$ cat src/rtl/com_responder.sv
// Target-side command responder: fetches ROM words, shifts them MSB-first over sclk/sdo/cs_n,
// then answers with NewCom or ComEnd. Define COM_RESPONDER_OVR_EN to add the sticky ovr flag.
module com_responder #(
    parameter int CMD_W   = 16,
    parameter int NUM_CMD = 8,
    parameter int ADDR_W  = 3,
    parameter int CLK_DIV = 4
) (
    input  logic              clk,
    input  logic              reset,
    input  logic              Write,
    input  logic [CMD_W-1:0]  cmd_data,
    output logic [ADDR_W-1:0] cmd_addr,
    output logic              NewCom,
    output logic              ComEnd,
    output logic              busy,
    output logic              sclk,
    output logic              sdo,
    output logic              cs_n
`ifdef COM_RESPONDER_OVR_EN
    ,
    output logic              ovr
`endif
);

    // state   | meaning
    // S_IDLE  | waiting for Write, link idle
    // S_SHIFT | frame on the wire, cs_n low
    // S_DONE  | one-cycle handshake (NewCom/ComEnd high)
    // S_END   | table exhausted, held until reset

    localparam int DIV_W = (CLK_DIV > 1) ? $clog2(CLK_DIV) : 1;
    localparam int CNT_W = (CMD_W > 1) ? $clog2(CMD_W) : 1;
    localparam logic [DIV_W-1:0]  DIV_LAST  = DIV_W'(CLK_DIV - 1);
    localparam logic [CNT_W-1:0]  CNT_LAST  = CNT_W'(CMD_W - 1);
    localparam logic [ADDR_W-1:0] ADDR_LAST = ADDR_W'(NUM_CMD - 1);

    typedef enum logic [1:0] {S_IDLE, S_SHIFT, S_DONE, S_END} state_t;

    state_t            state, state_n;
    logic [CMD_W-1:0]  shreg, shreg_n;
    logic [DIV_W-1:0]  div, div_n;
    logic [CNT_W-1:0]  bitcnt, bitcnt_n;
    logic [ADDR_W-1:0] addr_n;
    logic              sclk_n, sdo_n, cs_n_n, busy_n, new_com_n, com_end_n;

    always_ff @(posedge clk) begin
        if (reset) begin
            state    <= S_IDLE;
            shreg    <= '0;
            div      <= '0;
            bitcnt   <= '0;
            cmd_addr <= '0;
            sclk     <= 1'b0;
            sdo      <= 1'b0;
            cs_n     <= 1'b1;
            busy     <= 1'b0;
            NewCom   <= 1'b0;
            ComEnd   <= 1'b0;
        end else begin
            state    <= state_n;
            shreg    <= shreg_n;
            div      <= div_n;
            bitcnt   <= bitcnt_n;
            cmd_addr <= addr_n;
            sclk     <= sclk_n;
            sdo      <= sdo_n;
            cs_n     <= cs_n_n;
            busy     <= busy_n;
            NewCom   <= new_com_n;
            ComEnd   <= com_end_n;
        end
    end

    always_comb begin
        state_n   = state;
        shreg_n   = shreg;
        div_n     = div;
        bitcnt_n  = bitcnt;
        addr_n    = cmd_addr;
        sclk_n    = sclk;
        new_com_n = 1'b0;
        com_end_n = 1'b0;

        case (state)
            S_IDLE: begin
                sclk_n = 1'b0;
                if (Write) begin
                    shreg_n  = cmd_data;
                    div_n    = '0;
                    bitcnt_n = '0;
                    state_n  = S_SHIFT;
                end
            end
            S_SHIFT: begin
                if (div == DIV_LAST) begin
                    div_n  = '0;
                    sclk_n = ~sclk;
                    // data advances only on the falling toggle so the DSP sees it stable on rising
                    if (sclk) begin
                        shreg_n  = {shreg[CMD_W-2:0], 1'b0};
                        bitcnt_n = bitcnt + 1'b1;
                        if (bitcnt == CNT_LAST) begin
                            state_n = S_DONE;
                            if (cmd_addr == ADDR_LAST) com_end_n = 1'b1;
                            else                        new_com_n = 1'b1;
                        end
                    end
                end else begin
                    div_n = div + 1'b1;
                end
            end
            S_DONE: begin
                sclk_n = 1'b0;
                if (cmd_addr == ADDR_LAST) begin
                    state_n = S_END;
                end else begin
                    addr_n  = cmd_addr + 1'b1;
                    state_n = S_IDLE;
                end
            end
            S_END: begin
                sclk_n = 1'b0;
            end
            default: begin
                sclk_n  = 1'b0;
                state_n = S_IDLE;
            end
        endcase

        // link outputs are registered from the next state to keep cs_n/sdo glitch-free
        cs_n_n = (state_n != S_SHIFT);
        busy_n = (state_n != S_IDLE);
        sdo_n  = (state_n == S_SHIFT) && shreg_n[CMD_W-1];
    end

`ifdef COM_RESPONDER_OVR_EN
    always_ff @(posedge clk) begin
        if (reset)                          ovr <= 1'b0;
        else if (Write && state != S_IDLE)  ovr <= 1'b1;
    end
`endif

endmodule

$ cat config.mk
export PLATFORM = ihp-sg13g2
export DESIGN_NAME = com_responder
export DESIGN_NICKNAME = d
export VERILOG_FILES = /design/src/rtl/com_responder.sv
export SDC_FILE = /design/constraint.sdc
export NUM_CORES = 1
export LEC_CHECK = 0
export BUFFER_PORTS_ARGS = -buffer_cell sg13g2_buf_4
export CORE_UTILIZATION = 53
export CTS_CLUSTER_DIAMETER = 50
export CTS_CLUSTER_SIZE = 6
export DETAILED_ROUTE_END_ITERATION = 10
export MAX_ROUTING_LAYER = Metal4
export PLACE_DENSITY_LB_ADDON = 0.3
export SLEW_MARGIN = 20
export SYNTH_ARGS = -nofsm -noshare
export SYNTH_HDL_FRONTEND = slang
export SYNTH_SLANG_ARGS = --single-unit
$ cat constraint.sdc
create_clock -name clk -period 2.35 [get_ports clk]
set_input_delay 0.47 -clock clk [delete_from_list [all_inputs] [get_ports clk]]
set_output_delay 0.47 -clock clk [all_outputs]
set_load 0.05 [all_outputs]
==> metrics.json, run 1 <==
{
  "number_of_antenna_cells_inserted": {"value": 0},
  "core_area": {"value": 0.00490, "unit": "mm^2"},
  "layout-area-overhead-vs-synth": {"value": 28.8, "unit": "%"},
  "vias": {"value": 1291},
  "largest_family_of_logic_cells_by_synthesized_area": {"value": "simple AND/OR/NAND/NOR gates"},
  "grt_max_degree": {"value": 9},
  "finalHoldViolCount": {"value": 0},
  "tightest_slew": {"value": 192, "unit": "ps"},
  "clk_latency": {"value": 220, "unit": "ps"},
  "peakVddDrop": {"value": 0.00231, "unit": "V"},
  "cts-root-buf": {"value": "sg13g2_buf_4"},
  "worst-r2r-cell-count": {"value": 7},
  "critical_path.reg2reg.endpoint": {"value": "shreg[4]"},
  "cts_setup_buffers": {"value": 0},
  "power.leakage": {"value": 0.101, "unit": "uW"},
  "fin_crit": {"value": 1430, "unit": "ps"},
  "fin_crit_sh": {"value": 61.0, "unit": "%"},
  "synth_cell_types": {"value": 26},
  "unrepaired_setup_endpoints_after_global_routing": {"value": "no"},
  "synth.yosys.warnings": {"value": 1},
  "min_delay_path_depth": {"value": 2},
  "drt-pass1-iter-count": {"value": 4},
  "source_of_the_worst_hold_timing_path": {"value": "shreg[5]"},
  "cp.required": {"value": 2440, "unit": "ps"},
  "drt-initial-drc-count": {"value": 131},
  "tap_cells": {"value": 0},
  "final-setup-viol-count": {"value": 0},
  "outcome": {"value": "complete, no violations"},
  "finish.instance_area": {"value": 0.00357, "unit": "mm^2"},
  "timing.critical_path.from_type": {"value": "flop"},
  "holdCritPathClass": {"value": "flop to flop"},
  "die_height": {"value": 107, "unit": "um"},
  "tritoncts_buffer_count": {"value": 9},
  "multi_input_comb_area": {"value": 0.00104, "unit": "mm^2"},
  "fanout_violations": {"value": 0},
  "grt_first_pass_wirelength": {"value": 7860, "unit": "um"},
  "end_kind": {"value": "flop"},
  "seq_area_frac_synth": {"value": 58.4, "unit": "%"},
  "io_buffer_count": {"value": 27},
  "via_per_inst": {"value": 5.49},
  "die_area": {"value": 0.0115, "unit": "mm^2"},
  "post-dp-hpwl": {"value": 3810, "unit": "um"},
  "worstPathArrival": {"value": 1520, "unit": "ps"},
  "timing.fmax": {"value": 698, "unit": "MHz"},
  "post_dp_cell_area": {"value": 0.00340, "unit": "mm^2"},
  "ctsLongestPathBuffers": {"value": 2},
  "criticalPathCategory": {"value": "flop to flop"},
  "r2r_start": {"value": "state[0]"},
  "ys_seq_elements": {"value": 33},
  "synthXorXnorAreaFrac": {"value": 0.524, "unit": "%"},
  "synthSimpleGateAreaFrac": {"value": 19.3, "unit": "%"},
  "power_density": {"value": 322, "unit": "mW/mm^2"},
  "postCtsHoldBufs": {"value": 0},
  "post_synth.cell_area_avg": {"value": 17.8, "unit": "um^2"},
  "finalMaxSlewViolations": {"value": 0},
  "die_w": {"value": 107, "unit": "um"},
  "htree_levels": {"value": 3},
  "critical_path.startpoint": {"value": "state[0]"},
  "rows": {"value": 18},
  "number_of_filler_instances_in_the_final_layout": {"value": 230},
  "hold_ws": {"value": 302, "unit": "ps"},
  "final_layout_size_suffix_gt1_share": {"value": 17.0, "unit": "%"},
  "synth.cell_area": {"value": 0.00277, "unit": "mm^2"},
  "first_global_vias": {"value": 1304},
  "max-slew-margin-rel": {"value": 92.3, "unit": "%"},
  "synth_compound_gate_area_share": {"value": 17.1, "unit": "%"},
  "start_util": {"value": 56.6, "unit": "%"},
  "ff2ff_setup_slack": {"value": 920, "unit": "ps"},
  "drc": {"value": 0},
  "detail-route-antenna-nets": {"value": 0},
  "crit_path_max_fanout": {"value": 8},
  "worstHoldEndpoint": {"value": "shreg[5]"},
  "wl": {"value": 4870, "unit": "um"},
  "clkTransAtPathRegs": {"value": 40, "unit": "ps"},
  "final-seq-area": {"value": 0.00162, "unit": "mm^2"},
  "cts_num_sinks": {"value": 33},
  "global_route.usage.total": {"value": 8.96, "unit": "%"},
  "finalNetCount": {"value": 249},
  "yosys-mux-area-fraction": {"value": 0.655, "unit": "%"},
  "grt-ovfl-total": {"value": 0},
  "worst_clock_skew": {"value": 5.95, "unit": "ps"},
  "post_cts.resized_instances": {"value": 0},
  "ios": {"value": 28},
  "grt_antenna_before_repair": {"value": 0},
  "globalplace.congestion": {"value": 0.607},
  "route.detailed.wl_per_inst": {"value": 20.7, "unit": "um"},
  "tritoncts_clock_tree": {"value": "built"},
  "synthCells": {"value": 156},
  "setup_tns": {"value": 0, "unit": "ps"},
  "number_of_violations_of_the_max_capacitance_limit": {"value": 0}
}
cells in the mapped netlist:
| cell | n | area (um^2) |
|---|---|---|
| sg13g2_nor2_1 | 12 | 87.1 |
| sg13g2_o21ai_1 | 8 | 72.6 |
| sg13g2_tiehi | 1 | 7.26 |
| sg13g2_mux2_1 | 1 | 18.1 |
| sg13g2_dfrbpq_1 | 33 | 1620 |
| sg13g2_nor2b_1 | 3 | 27.2 |
| sg13g2_a22oi_1 | 16 | 174 |
| sg13g2_and4_1 | 1 | 14.5 |
| sg13g2_nand2b_2 | 1 | 14.5 |
| sg13g2_buf_2 | 4 | 36.3 |
| sg13g2_and2_1 | 1 | 9.07 |
| sg13g2_nor2_2 | 2 | 21.8 |
| sg13g2_buf_8 | 1 | 23.6 |
| sg13g2_or2_2 | 1 | 10.9 |
| sg13g2_nand3b_1 | 2 | 25.4 |
| sg13g2_a21oi_1 | 22 | 200 |
| sg13g2_nand3_1 | 4 | 36.3 |
| sg13g2_nand2b_1 | 3 | 27.2 |
| sg13g2_nand2_1 | 18 | 131 |
| sg13g2_nor3_1 | 6 | 54.4 |
| sg13g2_and3_1 | 5 | 63.5 |
| sg13g2_or3_1 | 1 | 12.7 |
| sg13g2_a221oi_1 | 2 | 29.0 |
| sg13g2_inv_1 | 4 | 21.8 |
| sg13g2_xor2_1 | 1 | 14.5 |
| sg13g2_buf_1 | 3 | 21.8 |
how the worst max path moves through the flow:
stage | slack, ps | endpoint | cells after the start
finish | 920 | shreg[4] | 7
global route | 770 | shreg[4] | 7
CTS | 910 | shreg[4] | 7
detailed placement | 830 | shreg[4] | 7
global placement | 920 | shreg[2] | 7
floorplan | 1220 | bitcnt[0] | 6
flip-flops by register name, summed over array words and instances (netlist names):
name / count
sclk: 1
shreg: 16
state: 2
ComEnd: 1
sdo: 1
cs_n: 1
div: 2
bitcnt: 4
busy: 1
NewCom: 1
cmd_addr: 3
through the flow:
step	total power, uW	setup slack, ps	std cells	utilization [%]
finish	1150	917	235	72.9
CTS	1160	907	235	72.9
detailed placement	870	828	219	69.4
floorplan	838	1220	188	-
global route	1190	767	235	72.9
global placement	867	915	219	69.4
worst max-delay path, stage by stage (launching register included):
cell and delay, ps:
sg13g2_dfrbpq_1 270, sg13g2_buf_1 200, sg13g2_inv_1 70, sg13g2_a22oi_1 160, sg13g2_buf_1 210, sg13g2_buf_1 200, sg13g2_nand2_1 90, sg13g2_a21oi_1 100
cell families (layout without fill, tap and decap cells):
| group | Yosys count | after routing |
|---|---|---|
| AND/OR/NAND/NOR | 60 | 60 |
| AO/OA/AOI/OAI | 48 | 48 |
| flip-flops | 33 | 33 |
| buffers and inverters | 12 | 59 |
| other | 1 | 33 |
| XOR/XNOR | 1 | 1 |
| multiplexers | 1 | 1 |
layout make-up:
type	count	share of cell area, %
Multi-Input combinational cell	110	29.2
Clock inverter	7	1.07
Timing Repair Buffer	39	13.4
Sequential cell	33	45.3
Clock buffer	9	3.66
Tie cell	33	6.71
Inverter	4	0.610
placed cells by master (no fill, tap or decap), drive strengths merged:
cell type,count
nand3,4
xor2,1
or2,1
nor2b,3
a21oi,22
a22oi,16
buf,48
and4,1
and2,1
nor3,6
dfrbpq,33
nand2b,4
tiehi,33
a221oi,2
nand2,18
and3,5
or3,1
nor2,14
mux2,1
o21ai,8
inv,11
nand3b,2
per-layer routing:
metal / global-route usage, % / wire (um) / up-vias
Metal1: - / - / 699
Metal2: 18.0 / 2790 / 569
Metal3: 8.83 / 1960 / 23
Metal4: 0.0852 / 113 / 0
Metal5: - / 0 / -
power breakdown:
part	switching, uW	total (uW)	internal [uW]
clock	137	286	149
combinational	40.2	72.2	32.0
sequential	8.47	790	782
total	185	1150	963
Power figures use the tool's default switching activity.
==> run 2, diff against run 1 <==
Clock period 2.35 ns to 1.4 ns, I/O delays scaled along.
==> run 2 against run 1 <==
Cell area is the same. Non-clock buffer count is the same. Critical path depth shrank 2. Hold slack lost 94 ps. Clock skew is essentially flat. Flip-flop and latch count is the same. Critical path type unchanged. Largest cell class unchanged. Highest routed layer unchanged.
==> metrics.json, run 2 (same netlist as run 1, synthesis figures left out) <==
{
  "final-setup-viol-count": {"value": 0},
  "post_cts.resized_instances": {"value": 0},
  "ctsLongestPathBuffers": {"value": 2},
  "grt_first_pass_wirelength": {"value": 7800, "unit": "um"},
  "htree_levels": {"value": 3},
  "grt_antenna_before_repair": {"value": 0},
  "holdCritPathClass": {"value": "input pin to flop"},
  "start_util": {"value": 56.6, "unit": "%"},
  "path_cells": {"value": "and3_1 -> a22oi_1 -> buf_1 -> nand2_1 -> a21oi_1"},
  "end_kind": {"value": "flop"},
  "number_of_antenna_cells_inserted": {"value": 0},
  "finalHoldViolCount": {"value": 0},
  "pwr-share-seq": {"value": 68.8, "unit": "%"},
  "clk_latency": {"value": 220, "unit": "ps"},
  "route.detailed.wl_per_inst": {"value": 20.4, "unit": "um"},
  "global_route.usage.total": {"value": 8.94, "unit": "%"},
  "peakVddDrop": {"value": 0.00610, "unit": "V"},
  "power.share.combinational": {"value": 6.3, "unit": "%"},
  "io_buffer_count": {"value": 27},
  "rows": {"value": 18},
  "largestRegisters": {"value": "shreg x16, bitcnt x4, cmd_addr x3"},
  "critPathBufInv": {"value": 1},
  "timing.fmax": {"value": 881, "unit": "MHz"},
  "worst_clock_skew": {"value": 5.75, "unit": "ps"},
  "finalCoreUtilization": {"value": 72.9, "unit": "%"},
  "finalMaxSlewViolations": {"value": 0},
  "wl": {"value": 4780, "unit": "um"},
  "setup_tns": {"value": 0, "unit": "ps"},
  "post-dp-hpwl": {"value": 3680, "unit": "um"},
  "cp.required": {"value": 1490, "unit": "ps"},
  "cts-root-buf": {"value": "sg13g2_buf_4"},
  "worstPathArrival": {"value": 1230, "unit": "ps"},
  "number_of_violations_of_the_max_capacitance_limit": {"value": 0},
  "p_switching": {"value": 312, "unit": "uW"},
  "largest-register": {"value": "shreg"},
  "layout.cells.most_common_list": {"value": "sg13g2_buf_4 (36), sg13g2_dfrbpq_1 (33), sg13g2_tiehi (33), sg13g2_a21oi_1 (22), sg13g2_nand2_1 (18)"},
  "criticalPathCategory": {"value": "flop to flop"},
  "outcome": {"value": "complete, no violations"},
  "dp.cells": {"value": 219},
  "via_per_inst": {"value": 5.54},
  "switching_fraction_of_total_power": {"value": 16.2, "unit": "%"},
  "power.leakage": {"value": 0.103, "unit": "uW"},
  "fin_crit_sh": {"value": 81.1, "unit": "%"},
  "max-slew-margin-rel": {"value": 88.9, "unit": "%"},
  "detail-route-antenna-nets": {"value": 0},
  "grt-ovfl-total": {"value": 0},
  "crit_slowest_cell": {"value": "sg13g2_a22oi_1"},
  "drt-initial-drc-count": {"value": 124},
  "final_layout_size_suffix_gt1_share": {"value": 17.0, "unit": "%"},
  "finalNetCount": {"value": 249},
  "crit_family": {"value": "compound AO/OA/AOI/OAI gates"},
  "globalplace.congestion": {"value": 0.646},
  "grt_max_degree": {"value": 9},
  "layout-area-overhead-vs-synth": {"value": 28.8, "unit": "%"},
  "cts_setup_buffers": {"value": 0},
  "drt-pass1-iter-count": {"value": 4},
  "fanout_violations": {"value": 0},
  "number_of_filler_instances_in_the_final_layout": {"value": 226},
  "mostFrequentLayoutCell": {"value": "sg13g2_buf_4"},
  "unrepaired_setup_endpoints_after_global_routing": {"value": "no"},
  "postCtsHoldBufs": {"value": 0},
  "tritoncts_clock_tree": {"value": "built"},
  "cellInternalPower": {"value": 1620, "unit": "uW"},
  "vias": {"value": 1303},
  "tightest_slew": {"value": 278, "unit": "ps"},
  "critical-path-max-stage-delay": {"value": 240, "unit": "ps"},
  "fin_crit": {"value": 1140, "unit": "ps"},
  "drc": {"value": 0},
  "ios": {"value": 28},
  "clockPowerShare": {"value": 25.0, "unit": "%"},
  "die_height": {"value": 107, "unit": "um"},
  "cts_num_sinks": {"value": 33},
  "largest_register_ffs": {"value": 16},
  "die_area": {"value": 0.0115, "unit": "mm^2"},
  "fin_cells": {"value": 235},
  "timing.critical_path.from_type": {"value": "flop"},
  "crit_path_max_fanout": {"value": 8},
  "power_density": {"value": 540, "unit": "mW/mm^2"},
  "clkTransAtPathRegs": {"value": 40, "unit": "ps"},
  "tap_cells": {"value": 0},
  "die_w": {"value": 107, "unit": "um"},
  "core_area": {"value": 0.00490, "unit": "mm^2"},
  "tritoncts_buffer_count": {"value": 9},
  "first_global_vias": {"value": 1250}
}
run 2: worst paths after layout:
kind               endpoint  cells past startpoint     start  slack [ps]
hold / removal    bitcnt[0]                      2     reset         210
hold reg to reg    shreg[5]                      2  shreg[5]         300
setup reg to reg   shreg[3]                      5    div[0]         260
setup / recovery   shreg[3]                      5    div[0]         260
run 2: metrics by stage:
step	hold WS [ps]	cell area, um^2	setup WS [ps]	power [uW]
6_report	208	3570	265	1930
3_5_place_dp	292	3400	193	1460
3_3_place_gp	288	3400	236	1450
4_1_cts	199	3570	263	1940
2_1_floorplan	278	3000	307	1410
5_1_grt	203	3570	131	2000
run 2: final cells by class:
type | count | area, um^2 | area share [%]
multi-input combinational | 110 | 1040 | 29.2
tie | 33 | 240 | 6.71
sequential | 33 | 1620 | 45.3
inverter | 4 | 21.8 | 0.610
clock buffer | 9 | 131 | 3.66
clock inverter | 7 | 38.1 | 1.07
timing repair buffer | 39 | 479 | 13.4
run 2: power by group through the flow:
stage | logic, uW | registers [uW] | clock network, uW
6_report | 121 | 1330 | 481
5_1_grt | 135 | 1330 | 541
4_1_cts | 119 | 1330 | 497
3_5_place_dp | 119 | 1340 | 0
3_3_place_gp | 115 | 1340 | 0
2_1_floorplan | 63.3 | 1340 | 0
run 2: layer usage:
| layer | routed length [um] | global-route usage, % |
|---|---|---|
| Metal4 | 231 | 0 |
| Metal3 | 1870 | 8.63 |
| Metal2 | 2680 | 18.3 |
| Metal5 | 0 | - |
